**config.mk**
```make
export PLATFORM = asap7
export DESIGN_NAME = ram_burst_ctrl
export DESIGN_NICKNAME = d
export VERILOG_FILES = /design/src/rtl/ram_burst_ctrl.sv
export SDC_FILE = /design/constraint.sdc
export NUM_CORES = 1
export LEC_CHECK = 0
export BUFFER_PORTS_ARGS = -buffer_cell BUFx2_ASAP7_75t_R
export CORE_MARGIN = 1
export CORE_UTILIZATION = 40
export CORNER = BC
export CTS_CLUSTER_DIAMETER = 15
export DETAILED_ROUTE_END_ITERATION = 10
export PLACE_DENSITY_LB_ADDON = 0.08
export SLEW_MARGIN = 20
export SYNTH_ARGS = -nofsm -noshare
export SYNTH_HDL_FRONTEND = slang
export SYNTH_SLANG_ARGS = --single-unit
```
**constraint.sdc**
```tcl
# times in ps, capacitances in fF
create_clock -name clk -period 584 [get_ports clk]
set_clock_uncertainty 20 [all_clocks]
set_input_delay 58.4 -clock clk [delete_from_list [all_inputs] [get_ports clk]]
set_output_delay 58.4 -clock clk [all_outputs]
set_load 1 [all_outputs]
```
**src/rtl/ram_burst_ctrl.sv**
```systemverilog
// Burst controller in front of the single-port synchronous RAM: sequences cs/rd/wr
// strobes and addresses for read/write bursts and returns read data as a registered stream.
module ram_burst_ctrl #(
  parameter int ADDR_W = 10,
  parameter int DATA_W = 8,
  parameter int LEN_W  = 4
) (
  input  logic              clk,
  input  logic              rst,
  input  logic              req_valid,
  output logic              req_ready,
  input  logic              req_we,
  input  logic [ADDR_W-1:0] req_addr,
  input  logic [LEN_W-1:0]  req_len,
  input  logic [DATA_W-1:0] wdata,
  input  logic              wvalid,
  output logic              wready,
  output logic [DATA_W-1:0] rdata,
  output logic              rvalid,
  output logic              done,
  output logic [ADDR_W-1:0] ram_addr,
  output logic [DATA_W-1:0] ram_dout,
  output logic              ram_oe,
  input  logic [DATA_W-1:0] ram_din,
  output logic              ram_cs,
  output logic              ram_rd,
  output logic              ram_wr
);

  typedef enum logic [1:0] {IDLE, WR, RD, RD_DRAIN} state_t;

  state_t            state, state_nxt;
  logic [ADDR_W-1:0] addr, addr_nxt;
  logic [LEN_W-1:0]  len, len_nxt;
  logic [LEN_W-1:0]  cnt, cnt_nxt;
  logic [ADDR_W-1:0] ram_addr_nxt;
  logic [DATA_W-1:0] ram_dout_nxt;
  logic [DATA_W-1:0] rdata_nxt;
  logic              ram_cs_nxt, ram_rd_nxt, ram_wr_nxt;
  logic              rvalid_nxt, done_nxt;

  assign req_ready = (state == IDLE) && !rst;
  assign wready    = (state == WR);

  always_ff @(posedge clk) begin
    if (rst) begin
      state    <= IDLE;
      addr     <= '0;
      len      <= '0;
      cnt      <= '0;
      ram_addr <= '0;
      ram_dout <= '0;
      ram_cs   <= 1'b0;
      ram_rd   <= 1'b0;
      ram_wr   <= 1'b0;
      ram_oe   <= 1'b0;
      rdata    <= '0;
      rvalid   <= 1'b0;
      done     <= 1'b0;
    end else begin
      state    <= state_nxt;
      addr     <= addr_nxt;
      len      <= len_nxt;
      cnt      <= cnt_nxt;
      ram_addr <= ram_addr_nxt;
      ram_dout <= ram_dout_nxt;
      ram_cs   <= ram_cs_nxt;
      ram_rd   <= ram_rd_nxt;
      ram_wr   <= ram_wr_nxt;
      ram_oe   <= ram_wr_nxt;
      rdata    <= rdata_nxt;
      rvalid   <= rvalid_nxt;
      done     <= done_nxt;
    end
  end

  // addr holds the next address to issue; cnt is the index of the beat in flight.
  always_comb begin
    state_nxt    = state;
    addr_nxt     = addr;
    len_nxt      = len;
    cnt_nxt      = cnt;
    ram_addr_nxt = ram_addr;
    ram_dout_nxt = ram_dout;
    ram_cs_nxt   = 1'b0;
    ram_rd_nxt   = 1'b0;
    ram_wr_nxt   = 1'b0;
    done_nxt     = 1'b0;
    rdata_nxt    = rdata;
    rvalid_nxt   = 1'b0;

    // RAM output lags one cycle, so the first rd cycle has nothing to capture yet.
    if (ram_rd && !(state == RD && cnt == '0)) begin
      rdata_nxt  = ram_din;
      rvalid_nxt = 1'b1;
    end

    case (state)
      IDLE: begin
        if (req_valid) begin
          len_nxt = req_len;
          cnt_nxt = '0;
          if (req_we) begin
            state_nxt = WR;
            addr_nxt  = req_addr;
          end else begin
            state_nxt    = RD;
            ram_addr_nxt = req_addr;
            addr_nxt     = req_addr + ADDR_W'(1);
            ram_cs_nxt   = 1'b1;
            ram_rd_nxt   = 1'b1;
          end
        end
      end
      WR: begin
        if (wvalid) begin
          ram_cs_nxt   = 1'b1;
          ram_wr_nxt   = 1'b1;
          ram_addr_nxt = addr;
          ram_dout_nxt = wdata;
          addr_nxt     = addr + ADDR_W'(1);
          cnt_nxt      = cnt + LEN_W'(1);
          if (cnt == len) begin
            state_nxt = IDLE;
            done_nxt  = 1'b1;
          end
        end
      end
      RD: begin
        ram_cs_nxt = 1'b1;
        ram_rd_nxt = 1'b1;
        if (cnt == len) begin
          state_nxt = RD_DRAIN;
        end else begin
          ram_addr_nxt = addr;
          addr_nxt     = addr + ADDR_W'(1);
          cnt_nxt      = cnt + LEN_W'(1);
        end
      end
      RD_DRAIN: begin
        state_nxt = IDLE;
        done_nxt  = 1'b1;
      end
      default: state_nxt = IDLE;
    endcase
  end

endmodule

```
Word level (Yosys, flattened, before mapping)
Index checks and enable logic that the tools add are counted.

Register bits: 51. Input port bits: 35. Bits in latches: 0. Memories kept: 0. Bits in read-only memories: 0. Output and inout port bits: 34. Word-level logic and storage cells: 69. Memory bits (writable): 0.

$lt $le $gt $ge: 0. Equal/unequal tests: 10. $mul: 0. $add $sub $neg: 3. Reduce and logical (&&, ||, !) cells: 14. Shift-type cells: 0. Mux-type cells: 29. Divide/modulo/power cells: 0. Bitwise gates (word level): 1.

Operators by type and width (count): $mux W10 (8); $pmux W10 S3 (2); $add A10 B1 Y10 const B (2); $mux W4 (3); $pmux W4 S3 (1); $mux W2 (5); $ne A2 B2 Y1 const B (4); $pmux W2 S4 (1); $reduce_and A4 Y1 (2); $mux W1 (6); $reduce_and A5 Y1 (1); $add A4 B1 Y4 const B (1); $eq A2 B2 Y1 const B (2); $eq A4 B4 Y1 (1); $logic_not A4 Y1 (1); $ne A2 B1 Y1 const B (2); $pmux W1 S2 (2); $reduce_and A2 Y1 (2); $logic_and A1 B1 Y1 (3); $pmux W1 S3 (1); $reduce_bool A3 Y1 (1); $eq A2 B1 Y1 const B (1); $logic_not A1 Y1 (2); $logic_not A2 Y1 (1); other kinds (2) (2).

Longest topological paths before layout
Gate-level depths: netlist of run 1.

Depth in word-level cells: 5. Mapped depth: 7. Gate-level depth less buffers: 5.

Least setup slack after synthesis of run 1
No wires, ideal clock.

Path kind: flip-flop to flip-flop. From: register addr[1]. To: register addr[9]. Data arrival time: 187.4 ps. Data required time: 550.9 ps. Library setup time: 13.1 ps. Cell stages (with the launch flop): 6. Path slack: 363.4 ps. Buffers on the path: 0. Clock period less this slack: 220.6 ps. Path through: DFFHQNx1 -> OR5x1 -> OR4x1 -> OR3x1 -> OA211x2 -> AOI221x1.

Cells in the longest elaborated chain, start to end: 3. Elaborated cells on any way between the ends: 4. Those cells by class: 1 x add/sub; 3 x mux.

RTL lines: from (decl) (line 33) `logic [ADDR_W-1:0] addr, addr_nxt;`; from (signal assigned) (line 62) `addr <= addr_nxt;`; $add A10 B1 Y10 * (line 121, 136); $mux W10 (on tied branches) (line 132, 116); $pmux W10 S3 * (line 98) `case (state)`.

Mark *: on every way between the ends. The rest lies on a longest branch, timed or not. The select of a mux whose other input is x is not followed. A chain may end at the register's enable or synchronous reset.

Worst setup path after layout of run 1
From: input port rst. To: output port req_ready.

Cells in the longest elaborated chain, start to end: 2.

RTL lines: from (decl) (line 9) `input logic rst,`; $logic_not A1 Y1 (line 42) `assign req_ready = (state == IDLE) && !rst;`; $logic_and A1 B1 Y1 (line 42); to (decl) (line 11) `output logic req_ready,`.

No other way between the ends.

==> results.yml, run 1 <==
finish:
  fill_cells: 551
  final_common_cell: "BUFx2"
  fin_nets: 408
  final_util_pct: 46.9
  area_growth_pct: 14.8
  layout_common_cells: "73 x BUFx2, 51 x DFFHQNx1, 40 x INVx1"
  finalNonFillerCells: 448
  multiInputGateArea_um2: 22.5
  ff_latch_area_um2: 14.9
  diodes: 0
  drive_above_1_share_pct: 40.9
drt:
  wl_um: 774
  vias: 2909
  avgRoutedWirePerCell_um: 1.73
  drt-pass1-iter-count: 4
  drtIter0Drc: 64
  ant_nets: 0
  vias_per_cell: 6.49
  drc: 0
power:
  peakVddDrop_v: 0.00177
  finalPower_uw: 364
  p_sw_share_pct: 32.3
  p_clk_share_pct: 19.9
  internal_power_uw: 246
  power_frac_comb_pct: 32.4
  seqPwrFrac_pct: 47.7
  leakage_uw: 0.0282
  power.switching_uw: 118
  cellPowerDensity_nw_per_um2: 7740
place:
  hpwl_um: 557
  place_inst: 440
  gp_congestion: 0.533
  pre_cts_ws_ps: 275
  io_buffers: 68
global_route:
  grt_pass1_vias: 2758
  grt_start_max_net_pins: 46
  overflow: 0
  grt_pass1_wl_um: 1270
  grt_use_total_pct: 6.47
sta:
  slew_violations: 0
  maxSlewHeadroom_pct: 42.2
  setup_ws_ps: 277
  setup_viol: 0
  worstMarginPinSlew_ps: 185
  setup_tns_ps: 0
  finalCritPeriodShare_pct: 52.7
  fmax_mhz: 3250
  min_period_ps: 307
  rsz0062_at_grt: "false"
  finalHoldViolCount: 0
floorplanning:
  core-area_um2: 100
  die_y_um: 12.1
  ios: 69
  chipWidth_um: 12.1
  start_util_pct: 40.8
  rows: 37
  die-area_um2: 147
synth:
  yosysWarnings: 1
  yosysSeqAreaShare_pct: 36.3
  ys_seq_elements: 51
  netlist_area_um2: 41.0
  synth_fp_nets: 357
  synthAdderAreaFrac_pct: 0
  synth_comb_area_leader: "compound AO/OA/AOI/OAI gates"
  synth_xor_area_share_pct: 8.22
  avgSynthCellArea_um2: 0.127
  ys_types: 30
  synth-compound-area-share_pct: 25.3
  syn_inst: 322
  yosys.area_share.simple_pct: 21.5
clocking:
  clock_sinks: 51
  clkTransAtPathRegs_ps: 36
  cts_tree: "built"
  cts_resized: 0
  h-tree-depth: 2
  cts_setup_buffers: 0
  postCtsHoldBufs: 0
  cts-buffers-inserted: 5
  root_buffer: "BUFx2"
  clockBufferDepth: 2
  worstSkewPairLatency_ps: 43
worst_setup_path:
  critPathCaptureType: "primary output"
  crit_type: "in2out"
  timing.reg2reg.setup_slack_ps: 319
  start_kind: "primary input"
  cp_max_fo: 45
  cp.required_ps: 506
  worstPathArrival_ps: 229
outcome:
  status: "completed"
flow_run:
  drv_cap: 0
hold_path:
  hold_class: "in2reg"
==> registers in the layout (all words and copies together) (netlist names), 2 cells and up <==
signal	flops
addr	10
ram_addr	10
ram_dout	8
rdata	8
cnt	4
len	4
state	2
==> worst paths after layout <==
path,from,endpoint,cells past startpoint
worst min-delay path,wdata[0],ram_dout[0],2
worst max register to register,cnt[0],ram_addr[7],4
worst max-delay path,rst,req_ready,4
worst min register to register,addr[9],addr[9],1
==> metrics by stage <==
| step | hold slack [ps] | cell area (µm²) |
|---|---|---|
| after floorplan | 24.8 | 41.0 |
| after global placement | 27.9 | 46.2 |
| after detailed placement | 27.8 | 46.2 |
| after CTS | 11.5 | 47.0 |
| after global routing | 9.24 | 47.0 |
| final | 12.1 | 47.0 |
==> layer usage <==
metal | wire length, µm | vias up | track usage, % | part of all wire (%)
M1 | - | 1203 | - | -
M2 | 352 | 1522 | 16.4 | 45
M3 | 323 | 147 | 10.9 | 42
M4 | 65 | 37 | 2.50 | 8.4
M5 | 32 | 0 | 2.20 | 4.1
M6 | 0 | 0 | 0 | 0
M7 | 0 | - | 0 | 0
==> cell type report <==
class                   instances  area share (%)
inverters                      40            3.72
clock inverters                 1           0.155
well taps                      74            4.59
flip-flops and latches         51            31.6
clock buffers                   7            1.52
multi-input cells             207            47.9
repair buffers                 68            10.5
==> Yosys cell counts <==
cell | number | area (µm²)
DFFHQNx1 | 51 | 14.9
OA21x2 | 4 | 0.408
OR5x1 | 2 | 0.233
OR2x2 | 2 | 0.175
BUFx4f | 1 | 0.117
AO221x1 | 1 | 0.146
OR3x1 | 5 | 0.437
AO31x2 | 1 | 0.233
AND4x2 | 1 | 0.117
OR4x1 | 4 | 0.408
XOR2x2 | 10 | 1.60
AND5x1 | 3 | 0.350
AO22x1 | 2 | 0.262
AO32x1 | 4 | 0.467
AOI211x1 | 4 | 0.700
BUFx3 | 4 | 0.350
AO21x1 | 26 | 2.27
OA211x2 | 36 | 4.20
AND2x2 | 10 | 0.875
OR3x4 | 2 | 0.262
NOR2x1 | 15 | 1.31
BUFx2 | 19 | 1.39
AOI221x1 | 3 | 0.612
AND4x1 | 5 | 0.510
INVx1 | 40 | 1.75
NAND2x1 | 38 | 3.32
OAI21x1 | 4 | 0.467
AND3x1 | 9 | 0.787
AOI21x1 | 5 | 0.583
XNOR2x2 | 11 | 1.76
==> critical path: stages <==
cell and delay (ps):
BUFx2 26, INVx1 81, AND2x2 41, BUFx2 15
==> power by group through the flow <==
stage | Combinational, µW | Clock, µW | Sequential [µW]
3_3_place_gp | 119 | 0 | 179
6_report | 118 | 72.5 | 174
2_1_floorplan | 102 | 0 | 174
4_1_cts | 119 | 73.9 | 174
3_5_place_dp | 119 | 0 | 179
5_1_grt | 125 | 76.9 | 175
==> cell families after synthesis <==
logic type             Yosys count
XOR/XNOR                        21
buffers and inverters           64
AO/OA/AOI/OAI                   90
AND/OR/NAND/NOR                 96
flip-flops                      51
Note: power is estimated with default switching activity, not from simulation.
==> run 2: changes to the inputs <==
ABC_AREA = 1   (was unset)
clock period = 290 ps   (was 584 ps; I/O delays follow)
==> run 2 against run 1 <==
  * Synthesized area up 7.9%
  * Largest power group is now combinational cells
  * Sequential share of layout area decreased by 4.5 points
  * Hold slack lost 9.5 ps
  * Highest routed layer unchanged
  * Critical endpoint is now addr[9]
==> results.yml, run 2 <==
outcome:
  status: "completed"
worst_setup_path:
  worst_path_most_repeated_cell: "NOR2x2"
  crit_chain: "INVx2, NOR2x2, NOR2x2, INVx1, OR2x2, OAI21x1, NOR2x1, AOI21x1"
  cp_max_fo: 13
  cp.required_ps: 304
  critical_path.max_stage_delay_ps: 64
  cp_top_family: "simple AND/OR/NAND/NOR gates"
  timing.reg2reg.setup_slack_ps: 24
  crit_buf_inv: 2
  start_kind: "flip-flop"
  crit_path_top_delay_cell: "DFFHQNx1"
  worstPathArrival_ps: 280
  crit_type: "reg2reg"
  critPathCaptureType: "flip-flop"
synth:
  yosysSeqAreaShare_pct: 33.6
  yosysWarnings: 1
  syn_inst: 371
  yosysTopAreaCell: "DFFHQNx1"
  synth.area.top_cells: "DFFHQNx1 34%, AOI21x1 9.5%, NAND2x1 8.1%"
  synth_common_cells: "61 x INVx1, 51 x DFFHQNx1, 41 x NAND2x1"
  ys_seq_elements: 51
  ys_types: 30
  synth_top_area_share_pct: 33.6
  ys.flop_type: "DFFHQNx1"
  async_flop_share_pct: 0
  avgSynthCellArea_um2: 0.119
  synth_fp_nets: 406
  synth_most_common_cell: "INVx1"
  netlist_area_um2: 44.2
clocking:
  clkTransAtPathRegs_ps: 35
  h-tree-depth: 2
  worstSkewPairLatency_ps: 42
  cts_resized: 0
  root_buffer: "BUFx2"
  cts_setup_buffers: 0
  cts_tree: "built"
  cts-buffers-inserted: 5
  clock_sinks: 51
  clockBufferDepth: 2
floorplanning:
  die-area_um2: 157
  ios: 69
  core-area_um2: 107
  die_y_um: 12.5
  start_util_pct: 41.1
  rows: 38
  chipWidth_um: 12.5
sta:
  setup_viol: 0
  slew_violations: 0
  finalHoldViolCount: 0
  rsz0062_at_grt: "false"
  fmax_mhz: 3760
  worstMarginPinSlew_ps: 112
  min_period_ps: 266
  maxSlewHeadroom_pct: 65.0
  finalCritPeriodShare_pct: 91.7
  setup_tns_ps: 0
global_route:
  grt_start_max_net_pins: 25
  grt_use_total_pct: 6.87
  overflow: 0
  grt_pass1_vias: 3221
  grt_pass1_wl_um: 1400
finish:
  diodes: 0
  final_util_pct: 51.0
  top_regs: "addr: 10 flops, ram_addr: 10 flops"
  fin_nets: 520
  final_common_cell: "BUFx2"
  finalNonFillerCells: 562
  multiInputGateArea_um2: 24.2
  drive_above_1_share_pct: 40.7
  fill_cells: 602
  ff_latch_area_um2: 14.9
  area_growth_pct: 24.0
  layout_common_cells: "129 x BUFx2, 61 x INVx1, 51 x DFFHQNx1"
place:
  io_buffers: 68
  hpwl_um: 640
  gp_congestion: 0.531
  place_inst: 499
drt:
  vias: 3289
  avgRoutedWirePerCell_um: 1.54
  vias_per_cell: 5.85
  drc: 0
  ant_nets: 0
  wl_um: 864
  drt-pass1-iter-count: 3
  drtIter0Drc: 55
hold_path:
  hold_class: "in2reg"
power:
  peakVddDrop_v: 0.00772
  leakage_uw: 0.0327
  cellPowerDensity_nw_per_um2: 21300
flow_run:
  drv_cap: 0
[run 2: changes by cell type after synthesis, moves of 7 or more]
cell,previous run,this run
OAI21x1,4,11
BUFx2,19,12
NAND3x1,0,8
OA21x2,4,28
OA211x2,36,10
NOR2x1,15,29
INVx1,40,61
AO21x1,26,35
XOR2x2,10,1
AOI21x1,5,36
[run 2: layout make-up]
cell class,count,share of cell area [%]
Sequential cell,51,27.1
Clock buffer,8,2.02
Timing Repair Buffer,128,17.3
Tap cell,76,4.04
Multi-Input combinational cell,235,44.2
Inverter,64,5.37
[run 2: logic make-up after synthesis]
logic type | share of synthesized area [%]
buffers and inverters | 11.6
xor gates and xnor gates | 2.57
DFF | 33.6
AOI/OAI and AO/OA | 29.1
and+or+nand+nor | 23.1
[run 2: path summary, 6_finish.rpt]
check,start,endpoint,cells past startpoint
worst max-delay path,state[0],addr[9],8
worst min-delay path,wdata[3],ram_dout[3],4
worst max register to register,state[0],addr[9],8
worst min register to register,ram_addr[9],ram_addr[9],2
[run 2: timing repair]
action,CTS,global route
setup endpoints to repair,0,0
endpoints found under the hold margin,32,6
hold buffers,49,6
[run 2: metrics by stage]
step	instance area, µm²	hold slack [ps]	power (µW)	setup WS [ps]
global placement	49.7	25.4	970	29.3
global route	54.8	0.398	1210	12.2
CTS	54.4	0.0219	1170	24.4
detailed placement	49.7	25.8	972	25.9
floorplan	44.2	9.01	924	80.5
finish	54.8	2.59	1170	24.0
[run 2: worst reg2reg max path: stages, from the launching register on]
cell,delay [ps]
DFFHQNx1,64
INVx2,26
NOR2x2,17
NOR2x2,26
INVx1,43
OR2x2,32
OAI21x1,11
NOR2x1,10
AOI21x1,9
[run 2: metal layers]
layer	vias to the layer above	global-route usage [%]	wire length [µm]
M7	-	0	0
M6	0	0	0
M5	0	1.75	27
M4	30	2.53	77
M3	117	13.8	401
M2	1730	15.4	358
M1	1412	-	-
[run 2: report_power, final]
part / leakage (µW) / internal [µW] / switching, µW
Clock: 0.000946 / 97.6 / 89.0
Combinational: 0.0234 / 246 / 302
Sequential: 0.00830 / 371 / 59.3
Total: 0.0327 / 715 / 451
==> run 3: changes to the inputs <==
ABC_AREA = 0   (was 1)
MAX_ROUTING_LAYER = M5   (was unset)
==> run 3 against run 2 <==
  * Hold slack worse by 0.56 ps
  * Combinational power is 53% lower
  * Wire length decreased by 4.1%
  * Utilization up 0.27 points
  * Non-clock buffer count decreased by 5
  * Cell count decreased by 10%
  * First-iteration DRC count is 18% higher
  * Global-route usage rose by 2.4 points
  * Via count decreased by 5.6%
  * Sequential power shrank 19%
  * Largest cell class unchanged
  * Largest power group is now registers
==> results.yml, run 3 (synthesis results as in run 1) <==
place:
  io_buffers: 68
  post_dp_cell_area_um2: 46.8
  hpwl_um: 583
  gp_congestion: 0.571
  pre_cts_ws_ps: 46.5
flow_run:
  drv_cap: 0
drt:
  vias: 3104
  avgRoutedWirePerCell_um: 1.65
  wl_um: 829
  vias_per_cell: 6.17
  drc: 0
  ant_nets: 0
  drt-pass1-iter-count: 4
  drtIter0Drc: 65
floorplanning:
  rows: 37
  chipWidth_um: 12.1
  die-area_um2: 147
  start_util_pct: 40.8
  ios: 69
  core-area_um2: 100
  die_y_um: 12.1
sta:
  min_period_ps: 248
  rsz0062_at_grt: "false"
  finalCritPeriodShare_pct: 85.5
  setup_tns_ps: 0
  finalHoldViolCount: 0
  fmax_mhz: 4030
  worstMarginPinSlew_ps: 106
  setup_viol: 0
  slew_violations: 0
  maxSlewHeadroom_pct: 66.8
  setup_ws_ps: 42.0
worst_setup_path:
  cp_max_fo: 15
  crit_path_top_delay_cell: "DFFHQNx1"
  start_kind: "flip-flop"
  path_depth: 5
  critPathCaptureType: "flip-flop"
  worstSetupStartpoint: "state[0]"
  worstPathArrival_ps: 259
  cp_top_family: "compound AO/OA/AOI/OAI gates"
  r2r_end: "addr[9]"
  timing.rr.start: "state[0]"
  crit_path_end: "addr[9]"
  crit_type: "reg2reg"
  worst_path_most_repeated_cell: "AOI21x1"
  timing.reg2reg.setup_slack_ps: 42
  crit_buf_inv: 0
  critical_path.max_stage_delay_ps: 73
  rr_worst_depth: 5
  cp.required_ps: 301
  crit_chain: "AOI21x1, AO31x2, AOI21x1, OA211x2, AOI221x1"
global_route:
  grt_pass1_vias: 3073
  overflow: 0
  grt_pass1_wl_um: 1400
  grt_start_max_net_pins: 23
  grt_use_total_pct: 9.29
finish:
  final_common_cell: "BUFx2"
  fill_cells: 538
  ff_latch_area_um2: 14.9
  top_regs: "addr: 10 flops, ram_addr: 10 flops"
  fin_nets: 463
  drive_above_1_share_pct: 48.5
  diodes: 0
  fin_area_um2: 51.5
  area_growth_pct: 25.5
  layout_common_cells: "123 x BUFx2, 51 x DFFHQNx1, 40 x INVx1"
  multiInputGateArea_um2: 22.5
  final_util_pct: 51.3
clocking:
  clockBufferDepth: 2
  root_buffer: "BUFx2"
  clkTransAtPathRegs_ps: 35
  h-tree-depth: 2
  cts_tree: "built"
  worstSkewPairLatency_ps: 43
  cts-buffers-inserted: 5
  clock_sinks: 51
  cts_resized: 0
power:
  peakVddDrop_v: 0.00356
  cellPowerDensity_nw_per_um2: 15400
  leakage_uw: 0.0312
hold_path:
  hold_class: "in2reg"
outcome:
  status: "completed"
-- run 3: timing repair --
| item | 4_1_cts | 5_1_grt |
|---|---|---|
| setup buffers | 0 | 0 |
| endpoints found under the hold margin | 32 | 1 |
| hold buffers | 48 | 1 |
-- run 3: worst min path at each step --
stage / start / to / slack [ps] / cells past startpoint
2_1_floorplan: rst / addr[6] / 14 / 2
3_3_place_gp: addr[9] / addr[9] / 27 / 1
3_5_place_dp: addr[9] / addr[9] / 27 / 1
4_1_cts: req_addr[8] / addr[8] / 0.1 / 4
5_1_grt: req_addr[7] / ram_addr[7] / 1 / 3
6_report: req_addr[9] / addr[9] / 2 / 4
-- run 3: power breakdown --
| group | switching (µW) | internal [µW] |
|---|---|---|
| Combinational | 120 | 138 |
| Clock | 87.1 | 97.6 |
| Sequential | 33.5 | 314 |
-- run 3: cell type report --
cell class / count / area share, %
Multi-Input combinational cell: 207 / 43.8
Sequential cell: 51 / 28.9
Inverter: 40 / 3.40
Clock buffer: 8 / 2.15
Tap cell: 74 / 4.19
Timing Repair Buffer: 123 / 17.6
-- run 3: per-layer routing --
layer	track usage, %	wire length, µm	part of all wire (%)	up-vias
M7	-	0	0	-
M6	-	0	0	0
M5	2.14	32	3.9	0
M4	2.18	52	6.3	42
M3	13.1	360	43	120
M2	17.6	383	46	1629
M1	-	-	-	1313
-- run 3: worst register-to-register path, stage by stage, from the launching register on --
cell and delay, ps:
DFFHQNx1 73, AOI21x1 27, AO31x2 28, AOI21x1 30
OA211x2 48, AOI221x1 12
-- run 3: metrics by stage --
stage          std cells  hold slack, ps  total power (µW)
6_report             503            2.04               791
5_1_grt              503            1.32               819
4_1_cts              502           0.122               796
3_5_place_dp         446            27.3               603
3_3_place_gp         446            26.6               602
2_1_floorplan        322            13.8               556
